## src/rtl/reg_write_arbiter_if.sv

```systemverilog
// Write-port bundle between N requesters and the shared register.
// master: requester side (req, lock, wdata); slave: arbiter side (gnt, q, q1, busy, owner, lock_to).
interface reg_write_arbiter_if #(
    parameter int N   = 4,
    parameter int W   = 32,
    parameter int IDW = 2
);
    logic [N-1:0]   req;
    logic [N-1:0]   lock;
    logic [N*W-1:0] wdata;
    logic [N-1:0]   gnt;
    logic [W-1:0]   q;
    logic [W-1:0]   q1;
    logic           busy;
    logic [IDW-1:0] owner;
    logic           lock_to;

    modport master (
        output req, lock, wdata,
        input  gnt, q, q1, busy, owner, lock_to
    );

    modport slave (
        input  req, lock, wdata,
        output gnt, q, q1, busy, owner, lock_to
    );
endinterface

```

## src/rtl/reg_write_arbiter.sv

```systemverilog
// Round-robin write arbiter in front of one W-bit register, with optional
// multi-cycle ownership through lock.
// Ports: clk, reset (sync, active-high), bus (slave modport: req/lock/wdata in;
// gnt/q/q1/busy/owner/lock_to out).
// Macro ARB_LOCK_TIMEOUT_EN: force release after MAX_LOCK LOCKED cycles
// and pulse lock_to; undefined means lock_to is tied 0.
module reg_write_arbiter #(
    parameter int N        = 4,
    parameter int W        = 32,
    parameter int IDW      = 2,
    parameter int MAX_LOCK = 16
) (
    input logic              clk,
    input logic              reset,
    reg_write_arbiter_if.slave bus
);
    if (N < 2 || N > 2**IDW || MAX_LOCK < 1) begin : g_bad_cfg
        $error("reg_write_arbiter: illegal parameter set");
    end

    typedef enum logic {IDLE, LOCKED} state_t;

    state_t         state;
    logic [W-1:0]   word;
    logic [N-1:0]   grant;
    logic           held;
    logic [IDW-1:0] own;
    logic [IDW-1:0] rr_ptr;

`ifdef ARB_LOCK_TIMEOUT_EN
    localparam int CW = (MAX_LOCK > 1) ? $clog2(MAX_LOCK) : 1;
    logic [CW-1:0] lock_cnt;
    logic          to_pulse;
`endif

    logic           found;
    logic [IDW-1:0] win;
    int             idx;

    // First requester at or after rr_ptr, wrapping modulo N.
    always_comb begin
        found = 1'b0;
        win   = '0;
        idx   = 0;
        for (int k = 0; k < N; k++) begin
            idx = int'(rr_ptr) + k;
            if (idx >= N) idx = idx - N;
            if (!found && bus.req[idx]) begin
                found = 1'b1;
                win   = IDW'(idx);
            end
        end
    end

    function automatic logic [IDW-1:0] next_id(input logic [IDW-1:0] id);
        return (int'(id) == N - 1) ? '0 : id + 1'b1;
    endfunction

    always_ff @(posedge clk) begin
        if (reset) begin
            state  <= IDLE;
            word   <= '0;
            grant  <= '0;
            held   <= 1'b0;
            own    <= '0;
            rr_ptr <= '0;
`ifdef ARB_LOCK_TIMEOUT_EN
            lock_cnt <= '0;
            to_pulse <= 1'b0;
`endif
        end else begin
`ifdef ARB_LOCK_TIMEOUT_EN
            to_pulse <= 1'b0;
`endif
            unique case (state)
                IDLE: begin
                    if (found) begin
                        word   <= bus.wdata[int'(win)*W +: W];
                        grant  <= N'(1) << win;
                        own    <= win;
                        rr_ptr <= next_id(win);
                        if (bus.lock[win]) begin
                            state <= LOCKED;
                            held  <= 1'b1;
`ifdef ARB_LOCK_TIMEOUT_EN
                            lock_cnt <= '0;
`endif
                        end
                    end else begin
                        grant <= '0;
                    end
                end
                LOCKED: begin
                    // Only the owner is looked at; others wait for IDLE.
                    if (bus.req[own]) begin
                        word  <= bus.wdata[int'(own)*W +: W];
                        grant <= N'(1) << own;
                    end else begin
                        grant <= '0;
                    end
`ifdef ARB_LOCK_TIMEOUT_EN
                    lock_cnt <= lock_cnt + 1'b1;
`endif
                    if (!bus.lock[own]) begin
                        state  <= IDLE;
                        held   <= 1'b0;
                        rr_ptr <= next_id(own);
                    end
`ifdef ARB_LOCK_TIMEOUT_EN
                    else if (lock_cnt == CW'(MAX_LOCK - 1)) begin
                        state    <= IDLE;
                        held     <= 1'b0;
                        rr_ptr   <= next_id(own);
                        to_pulse <= 1'b1;
                    end
`endif
                end
                default: state <= IDLE;
            endcase
        end
    end

    assign bus.gnt   = grant;
    assign bus.q     = word;
    assign bus.q1    = ~word;
    assign bus.busy  = held;
    assign bus.owner = own;
`ifdef ARB_LOCK_TIMEOUT_EN
    assign bus.lock_to = to_pulse;
`else
    assign bus.lock_to = 1'b0;
`endif
endmodule

```

## src/flat_wrapper.sv

```systemverilog
// flat-port wrapper written by rule: the top's interface ports become plain ports
module reg_write_arbiter_flat 
#(
    parameter int N        = 4,
    parameter int W        = 32,
    parameter int IDW      = 2,
    parameter int MAX_LOCK = 16
)
  (clk, reset, bus_req, bus_lock, bus_wdata, bus_gnt, bus_q, bus_q1, bus_busy, bus_owner, bus_lock_to);
  reg_write_arbiter_if #(.N(N), .W(W), .IDW(IDW)) bus_i ();
  input logic clk;
  input logic reset;
  input wire logic [$bits(bus_i.req)-1:0] bus_req;
  input wire logic [$bits(bus_i.lock)-1:0] bus_lock;
  input wire logic [$bits(bus_i.wdata)-1:0] bus_wdata;
  output wire logic [$bits(bus_i.gnt)-1:0] bus_gnt;
  output wire logic [$bits(bus_i.q)-1:0] bus_q;
  output wire logic [$bits(bus_i.q1)-1:0] bus_q1;
  output wire logic [$bits(bus_i.busy)-1:0] bus_busy;
  output wire logic [$bits(bus_i.owner)-1:0] bus_owner;
  output wire logic [$bits(bus_i.lock_to)-1:0] bus_lock_to;
  assign bus_i.req = bus_req;
  assign bus_i.lock = bus_lock;
  assign bus_i.wdata = bus_wdata;
  assign bus_gnt = bus_i.gnt;
  assign bus_q = bus_i.q;
  assign bus_q1 = bus_i.q1;
  assign bus_busy = bus_i.busy;
  assign bus_owner = bus_i.owner;
  assign bus_lock_to = bus_i.lock_to;
  reg_write_arbiter #(.N(N), .W(W), .IDW(IDW), .MAX_LOCK(MAX_LOCK)) u_core (.clk(clk), .reset(reset), .bus(bus_i));
endmodule
```

## config.mk

```make
export PLATFORM = asap7
export DESIGN_NAME = reg_write_arbiter_flat
export DESIGN_NICKNAME = d
export VERILOG_FILES = /design/src/rtl/reg_write_arbiter_if.sv /design/src/rtl/reg_write_arbiter.sv /design/src/flat_wrapper.sv
export SDC_FILE = /design/constraint.sdc
export NUM_CORES = 1
export LEC_CHECK = 0
export ABC_CLOCK_PERIOD_IN_PS = 810
export BUFFER_PORTS_ARGS = -buffer_cell BUFx2_ASAP7_75t_R
export CORE_MARGIN = 0.5
export CORE_UTILIZATION = 56
export CORNER = TC
export DETAILED_ROUTE_END_ITERATION = 10
export PLACE_DENSITY = 0.89
export SYNTH_ARGS = -nofsm -noshare
export SYNTH_HDL_FRONTEND = slang
export SYNTH_SLANG_ARGS = --single-unit
```

## constraint.sdc

```tcl
# times in ps, capacitances in fF
create_clock -name clk -period 810 [get_ports clk]
set_clock_uncertainty 5 [all_clocks]
set_input_delay 40.5 -clock clk [delete_from_list [all_inputs] [get_ports clk]]
set_output_delay 40.5 -clock clk [all_outputs]
set_load 2 [all_outputs]
```

# Yosys cells after proc, flatten, opt, wreduce, memory -nomap -nowiden
# Cells that the tools add are included.
# totals
regBits	42
latchBits	0
ramBits	0
rom_bits	0
word_cells	96
mem_count	0
# classes
add_sub_neg	9
multipliers	0
div	0
order_cmp	10
n_eq_ne	6
n_shift	4
muxes	49
bitwise_logic	2
n_reduce_logical	10
# ops
operator	count
$shiftx A128 B8 Y32	2
$mux W32	6
$lt A32 B4 Y1 const B	4
$ge A32 B4 Y1 const B	3
$sub A32 B4 Y32 const B	3
$pmux W32 S2	1
$not A32 Y32	1
$mux W1	21
$mux W2	8
$bmux W1 S2	7
$mux W4	2
$pmux W4 S2	1
$shl A1 B2 Y4 const A	2
$add A2 B2 Y3 const B	2
$lt A2 B3 Y1 const B	2
$reduce_and A2 Y1	3
$add A2 B1 Y2 const B	2
$eq A2 B1 Y1 const B	2
$ne A2 B1 Y1 const B	2
$ne A2 B2 Y1 const B	2
$pmux W1 S2	2
$pmux W2 S2	1
$sub A2 B3 Y4 const B	1
$add A2 B1 Y3 const B	1
5 further kinds	9

# Longest topological paths before layout
# Gate-level depths: netlist (run 1).
# logic_depth
word_depth	20
mapped_depth	8
ltp_nobuf	6

# Least setup slack after synthesis (run 1)
# Ideal clock, no wire load.
# synth_path
path_type	register to register
start	register u_core.rr_ptr[0]
end	register u_core.word[1], in the netlist u_core.bus.q[1]
arrival_ps	251.0
required_ps	788.1
path_slack_ps	537.2
stages_incl_launch_ff	9
path_buffers	2
cell_sequence	DFFHQNx1 -> AND2x4 -> AO21x2 -> OAI22x1 -> BUFx3 -> BUFx3 -> AND2x2 -> OR3x1 -> AO21x2
# synth_via
elab_chain_len	18
word_cells_on_any_way	46
# synth_rtl
element	line_no	rtl
start, declared	reg_write_arbiter.sv:28	logic [IDW-1:0] rr_ptr;
start signal, assigned	reg_write_arbiter.sv:81	rr_ptr <= next_id(win);
start signal, assigned	reg_write_arbiter.sv:107	rr_ptr <= next_id(own);
branches (longest 18 deep; another with $sub A32 B4 Y32)	n/a	
end signal, assigned	reg_write_arbiter.sv:78	word <= bus.wdata[int'(win)*W +: W];
end signal, assigned	reg_write_arbiter.sv:96	word <= bus.wdata[int'(own)*W +: W];
end, declared	reg_write_arbiter.sv:24	logic [W-1:0] word;
# Parallel ways; which one is timed is not known. The select of a mux whose other input is x is not followed.
# A chain may end at the register's enable or synchronous reset.

# Final worst setup path (run 1)
# layout_path
start	register u_core.own[1], in the netlist u_core.bus.owner[1]
end	register u_core.word[13], in the netlist u_core.bus.q[13]
# layout_via
elab_chain_len	4
word_cells_on_any_way	7
# layout_rtl
element	line_no	rtl
start, declared	reg_write_arbiter.sv:27	logic [IDW-1:0] own;
start signal, assigned	reg_write_arbiter.sv:80	own <= win;
branches (longest 4 deep; another with $shiftx A128 B8 Y32)	n/a	
# Parallel ways; which one is timed is not known. The select of a mux whose other input is x is not followed.

==> impl_results.md, run 1 <==
- CTS buffer count: 5
- Final core occ: 0.696
- Bufs on Longest Clock Path: 2
- Routed wire per std cell: between 2 and 2.5 um
- Worst setup margin: about 320 ps
- Commonest non-fill, non-tap cell in the layout: BUFx2
- Critical path class: register to register
- DRC Markers: 0
- H-tree depth: 2
- Maximum clock frequency: around 2000 MHz
- Top FF cell, synth: DFFHQNx1
- Reg clk slew, reported paths: 28 ps
- Setup TNS: 0 ps
- TritonRoute pass-1 iters: 4
- Worst Tran Pin Value: about 270 ps
- Total track usage: 0.146
- Worst-skew pair later-pin latency: approximately 59 ps
- Status: completed
- Synth top area cells: DFFHQNx1, AND2x2, AO21x1, OAI22x1, AOI21x1
- TritonCTS clock tree: built
- Synth Instances: between 600 and 700
- Syn-to-layout area delta: 20.2%
- RD Place Congestion: 0.528
- Pins Over Slew Limit: 0
- Die X: roughly 12 um
- M2 Wirelength: ~560 um
- Required @ worst endpoint: 863 ps
- Vias/cell: ~7.4
- Post-synthesis compound-gate area fraction: 0.416
- Vias post-DR: roughly 6700
- Max-Slew Margin vs Limit: 0.165
- CORE AREA: 119 sq um
- Worst vdd ir: 3.44 mV
- Setup WS pre-CTS: around 330 ps
- Crit path max fanout: 37
- Xor and xnor fraction of the mapped netlist area: 0.00233
- Worst Setup End Kind: register
- Syn Std Cell Area: a little under 70 sq um
- Remaining antenna violation count: 0
- Net count reported at finish: ~960
- Reg2reg path depth: 6
- Adder-cell share of the synthesized area: 0
- Hold Crit Class: primary input to register
- Initial drt markers: 199
- Cell area power density: about 7500 nW/um^2
- Share of the synthesized area in the top cell type: 0.178
- HPWL Detailed: between 1000 and 1500 um
- Min cycle time layout: 488 ps
- GRT Residual Overflow: 0
- CTS root buffer: BUFx4
- TritonCTS sink count: 42
- Share of cells above drive strength 1: 0.576
- RSZ-0062 raised after global routing: no
- Routed length on M4: approximately 240 um
- Synth Register Bits: 42
- Simple logic cell fraction of the synthesized area: 0.280
- Static Leak: between 0.07 and 0.08 uW
- Mapped Avg Cell Area: 0.105 sq um
- # rows: 40
- Worst setup SP type: register
- Yosys warning count: 1
- Starting Density: 0.579
- Die H: approximately 12 um
- Die area: between 100 and 150 sq um
- Largest net degree at the start of global routing: 83
- Main combinational cell family by area after synthesis: compound AO/OA/AOI/OAI gates
- Final Hold Viols: 0
- IO Count: 210
- Most frequent cells in the layout: BUFx2, AND2x2, INVx1
- Synth unique cells: 33
- Total of max-cap violations: 0
- Vias in the first global route: ~6500
- M3 WL: about 920 um
- Setup violations, final: 0
- Worst Hold Depth: 3
- WP data arrival: about 540 ps
- Port Buf Inserts: between 200 and 250
- Fin crit share: 0.602
- Ys async rst share: 0
- First-pass GRT wire length: between 2000 and 3000 um
- Ant. Diodes: 0
- WL final: around 1800 um
- Syn_nets: roughly 800
- Yosys top cell by area: DFFHQNx1
- Post-synthesis sequential area ratio: 0.178
power by group:
group          switching [uW]  internal [uW]  leakage, uW
Sequential               33.9            112      0.00963
Clock                    22.2           19.8      0.00111
Combinational             212            222       0.0609
kinds of logic (layout without fill, tap and decap cells):
logic type	after synthesis	count (layout)
AOI/OAI and AO/OA	260	260
and+or+nand+nor	220	220
buffers and inverters	134	300
DFF	42	42
other	1	1
xor gates and xnor gates	1	1
critical path, cell delays in order (launching register included):
cell	delay, ps
DFFHQNx3	108
INVx3	87
AOI221x1	43
OAI21x1	98
BUFx3	76
OAI22x1	24
AO21x2	29
synth_stat cells, types with 2 or more instances:
| cell | n |
|---|---|
| AND2x2 | 138 |
| INVx1 | 76 |
| AO21x1 | 73 |
| DFFHQNx1 | 42 |
| BUFx2 | 39 |
| NAND2x1 | 38 |
| AOI21x1 | 36 |
| OA211x2 | 36 |
| OA21x2 | 35 |
| OR3x1 | 35 |
| OAI22x1 | 33 |
| AO21x2 | 32 |
| BUFx3 | 8 |
| BUFx4f | 6 |
| OAI21x1 | 4 |
| AO32x1 | 3 |
| BUFx12f | 3 |
| NOR2x1 | 3 |
| AND3x1 | 2 |
| AOI221x1 | 2 |
| OR2x2 | 2 |
sequential cells by signal, indices dropped and copies added (netlist names):
register and flops:
u_core.rr_ptr 2, u_core.bus.busy 1, u_core.bus.owner 2, u_core.bus.gnt 4, u_core.state 1, u_core.bus.q 32
stage by stage:
step           cells  hold WS (ps)  instance area (sq um)  power (uW)
6_report         904          11.8                   82.8         622
5_1_grt          904          11.7                   82.8         642
4_1_cts          904          11.8                   82.8         618
3_5_place_dp     895          62.6                   81.8         579
3_3_place_gp     895          62.0                   81.8         572
2_1_floorplan    658          57.9                   68.9         504
final cells by class:
cell class                      instances  area [sq um]
Tie cell                                1        0.0437
Multi-Input combinational cell        481          48.1
Clock buffer                            8         0.904
Sequential cell                        42          12.3
Inverter                               78          3.46
Tap cell                               80          2.33
Fill cell                             637          36.2
Timing Repair Buffer                  214          15.7
final timing paths:
check / start / slack [ps] / endpoint
worst min register to register: u_core.bus.q[3] / 70 / u_core.bus.q[3]
worst max-delay path: u_core.bus.owner[1] / 322 / u_core.bus.q[13]
worst min-delay path: reset / 12 / u_core.state
worst max register to register: u_core.bus.owner[1] / 322 / u_core.bus.q[13]
per-layer routing:
metal,part of all wire,GRT usage,vias to the layer above
M7,0,0,-
M4,0.13,0.0403,153
M6,0,0,0
M5,0.049,0.0421,0
M2,0.31,0.306,3366
M1,-,-,2557
M3,0.51,0.318,647
repair_timing:
item | in CTS | in global routing
setup buffers | 0 | 0
endpoints found under the hold margin | 3 | 0
hold buffers | 1 | 0
resized for setup | 0 | 0
Note: power is estimated with default switching activity, not from simulation.
==> run 2, diff against run 1 <==
Settings changed: ABC_CLOCK_PERIOD_IN_PS 810 to 450, CORE_UTILIZATION 56 to 52, PLACE_DENSITY 0.89 to 0.84.
Clock period 810 ps to 450 ps, I/O delays scaled along.
==> run 2 against run 1 <==
Core utilization shrank 4.9 points. Flip-flop and latch count is the same. Sequential share of layout area shrank 0.20 points. Largest cell class unchanged.
==> impl_results.md, run 2 (synthesized netlist as in run 1, its figures left out) <==
- Worst Tran Pin Value: 186 ps (-80.8 ps)
- Worst vdd ir: 4.81 mV (+40%)
- TritonRoute pass-1 iters: 3 (-1)
- Worst setup SP type: register
- Syn-to-layout area delta: 21.8%
- Crit-path slowest cell: DFFHQNx3
- H-tree depth: 2 (unchanged)
- CORE AREA: 130 sq um (+9.1%)
- Critical path class: register to register
- TritonCTS sink count: 42 (unchanged)
- Hold Crit Class: primary input to register
- Largest net degree at the start of global routing: 82 (-1.2%)
- Ant. Diodes: 0 (unchanged)
- Placed Cells: 908 (+1.5%)
- Worst Setup End Kind: register
- TritonCTS clock tree: built
- Setup TNS: 0 ps (unchanged)
- Total track usage: 0.149 (+0.00300)
- Die H: 12.5 um (+3.5%)
- Initial drt markers: 185 (-7.0%)
- Final Hold Viols: 0 (unchanged)
- Sequential cell area: 12.3 sq um (unchanged)
- Cell area power density: 13400 nW/um^2 (+78%)
- Vias post-DR: 6742 (+0.28%)
- Status: completed
- DRC Markers: 0 (unchanged)
- Vias in the first global route: 6566 (+1.4%)
- Net count reported at finish: 971 (+1.0%)
- First-pass GRT wire length: 2960 um (+3.6%)
- Remaining antenna violation count: 0 (unchanged)
- Max reg flops: 32 (unchanged)
- Max incr delay on CP: 110 ps (+3 ps)
- Die X: 12.5 um (+3.5%)
- Multi-input logic area: 48.1 sq um (unchanged)
- Share of cells above drive strength 1: 0.582 (+0.00508)
- RD Place Congestion: 0.551 (+4.4%)
- Starting Density: 0.531 (-0.0484)
- Cells along the critical path: BUFx6f, AND2x2, AOI21x1, AO21x1, OAI22x1, AO21x2
- Max-Slew Margin vs Limit: 0.417 (+0.253)
- CTS Hold Bufs: 2 (+1)
- CTS buffer count: 5 (unchanged)
- Crit path max fanout: 81 (+120%)
- Most frequent cells in the layout: BUFx2, AND2x2, INVx1
- WL final: 1880 um (+4.0%)
- M2 Wirelength: 572 um (+2.7%)
- Non-filler cells, final: 918 (+1.5%)
- Die area: 157 sq um (+7.1%)
- RSZ-0062 raised after global routing: no
- Pins Over Slew Limit: 0 (unchanged)
- GRT Residual Overflow: 0 (unchanged)
- M3 WL: 963 um (+4.8%)
- Maximum clock frequency: 2820 MHz (+38%)
- HPWL Detailed: 1390 um (+6.9%)
- Setup WS pre-CTS: 121 ps (-209 ps)
- WP data arrival: 409 ps (-131 ps)
- Post-CTS Setup Inserts: 0 (unchanged)
- Fin crit share: 0.788 (+0.185)
- CTS root buffer: BUFx4
- # rows: 42 (+5.0%)
- Bufs on Longest Clock Path: 2 (unchanged)
- # fillers: 713 (+12%)
- Total of max-cap violations: 0 (unchanged)
- Worst-skew pair later-pin latency: 60 ps (about the same)
- Worst setup margin: 95.6 ps (-227 ps)
- Port Buf Inserts: 208 (unchanged)
- Routed length on M4: 256 um (+4.9%)
- IO Count: 210 (unchanged)
- Min cycle time layout: 354 ps (-133 ps)
- Static Leak: 0.0733 uW (+2.3%)
- Commonest non-fill, non-tap cell in the layout: BUFx2
- Reg clk slew, reported paths: 28 ps (about the same)
- Setup violations, final: 0 (unchanged)
- Pwr Total: 1120 uW (+80%)
- Vias/cell: 7.34 (-1.2%)
- Routed wire per std cell: 2.05 um (+2.4%)
- Required @ worst endpoint: 505 ps (-358 ps)
- Post-CTS Resized: 0 (unchanged)
## run 2: cell count changes in the layout (fill, tap and decap cells not counted)
cell | previous run | this run
BUFx4f | 1 | 0
INVx5 | 0 | 1
BUFx2 | 210 | 211
BUFx3 | 5 | 11
BUFx6f | 0 | 3
## run 2: final timing paths
| path | start | to | slack [ps] | cells after the start |
|---|---|---|---|---|
| hold reg to reg | u_core.bus.busy | u_core.bus.busy | 65 | 2 |
| setup / recovery | u_core.bus.owner[1] | u_core.bus.q[23] | 96 | 6 |
| hold / removal | bus_req[2] | u_core.bus.gnt[2] | 9 | 3 |
| setup reg to reg | u_core.bus.owner[1] | u_core.bus.q[23] | 96 | 6 |
## run 2: critical path, delay by kind of cell, from the launching register on
kind / cells / cell delay, ps
flops: 1 / 110
buf+inv: 1 / 50
simple gates: 1 / 57
compound gates: 4 / 80
## run 2: cell type report
type,instances,share of cell area
clock buffer,7,0.00938
multi-input combinational,481,0.573
timing repair buffer,224,0.199
tie,1,0.000521
inverter,78,0.0412
clock inverter,1,0.00122
tap,84,0.0292
sequential,42,0.146
## run 2: power by group
group          switching, uW  leakage, uW  internal [uW]
logic                    384       0.0625            396
clock network           43.0      0.00110           33.1
registers               63.6      0.00963            202
total                    491       0.0733            631
## run 2: routing by layer
metal	GRT usage	vias up	share of wire
M3	0.329	660	0.51
M7	0	-	0
M2	0.311	3355	0.30
M1	-	2577	-
M5	0.0439	0	0.048
M4	0.0334	150	0.14
M6	0	0	0
## run 2: stage by stage
stage,cell area [sq um],utilization,hold WS [ps]
2_1_floorplan,68.9,-,39.9
5_1_grt,84.0,0.647,7.10
3_5_place_dp,82.9,0.639,43.8
6_report,84.0,0.647,8.57
4_1_cts,84.0,0.647,7.20
3_3_place_gp,82.9,0.639,44.2
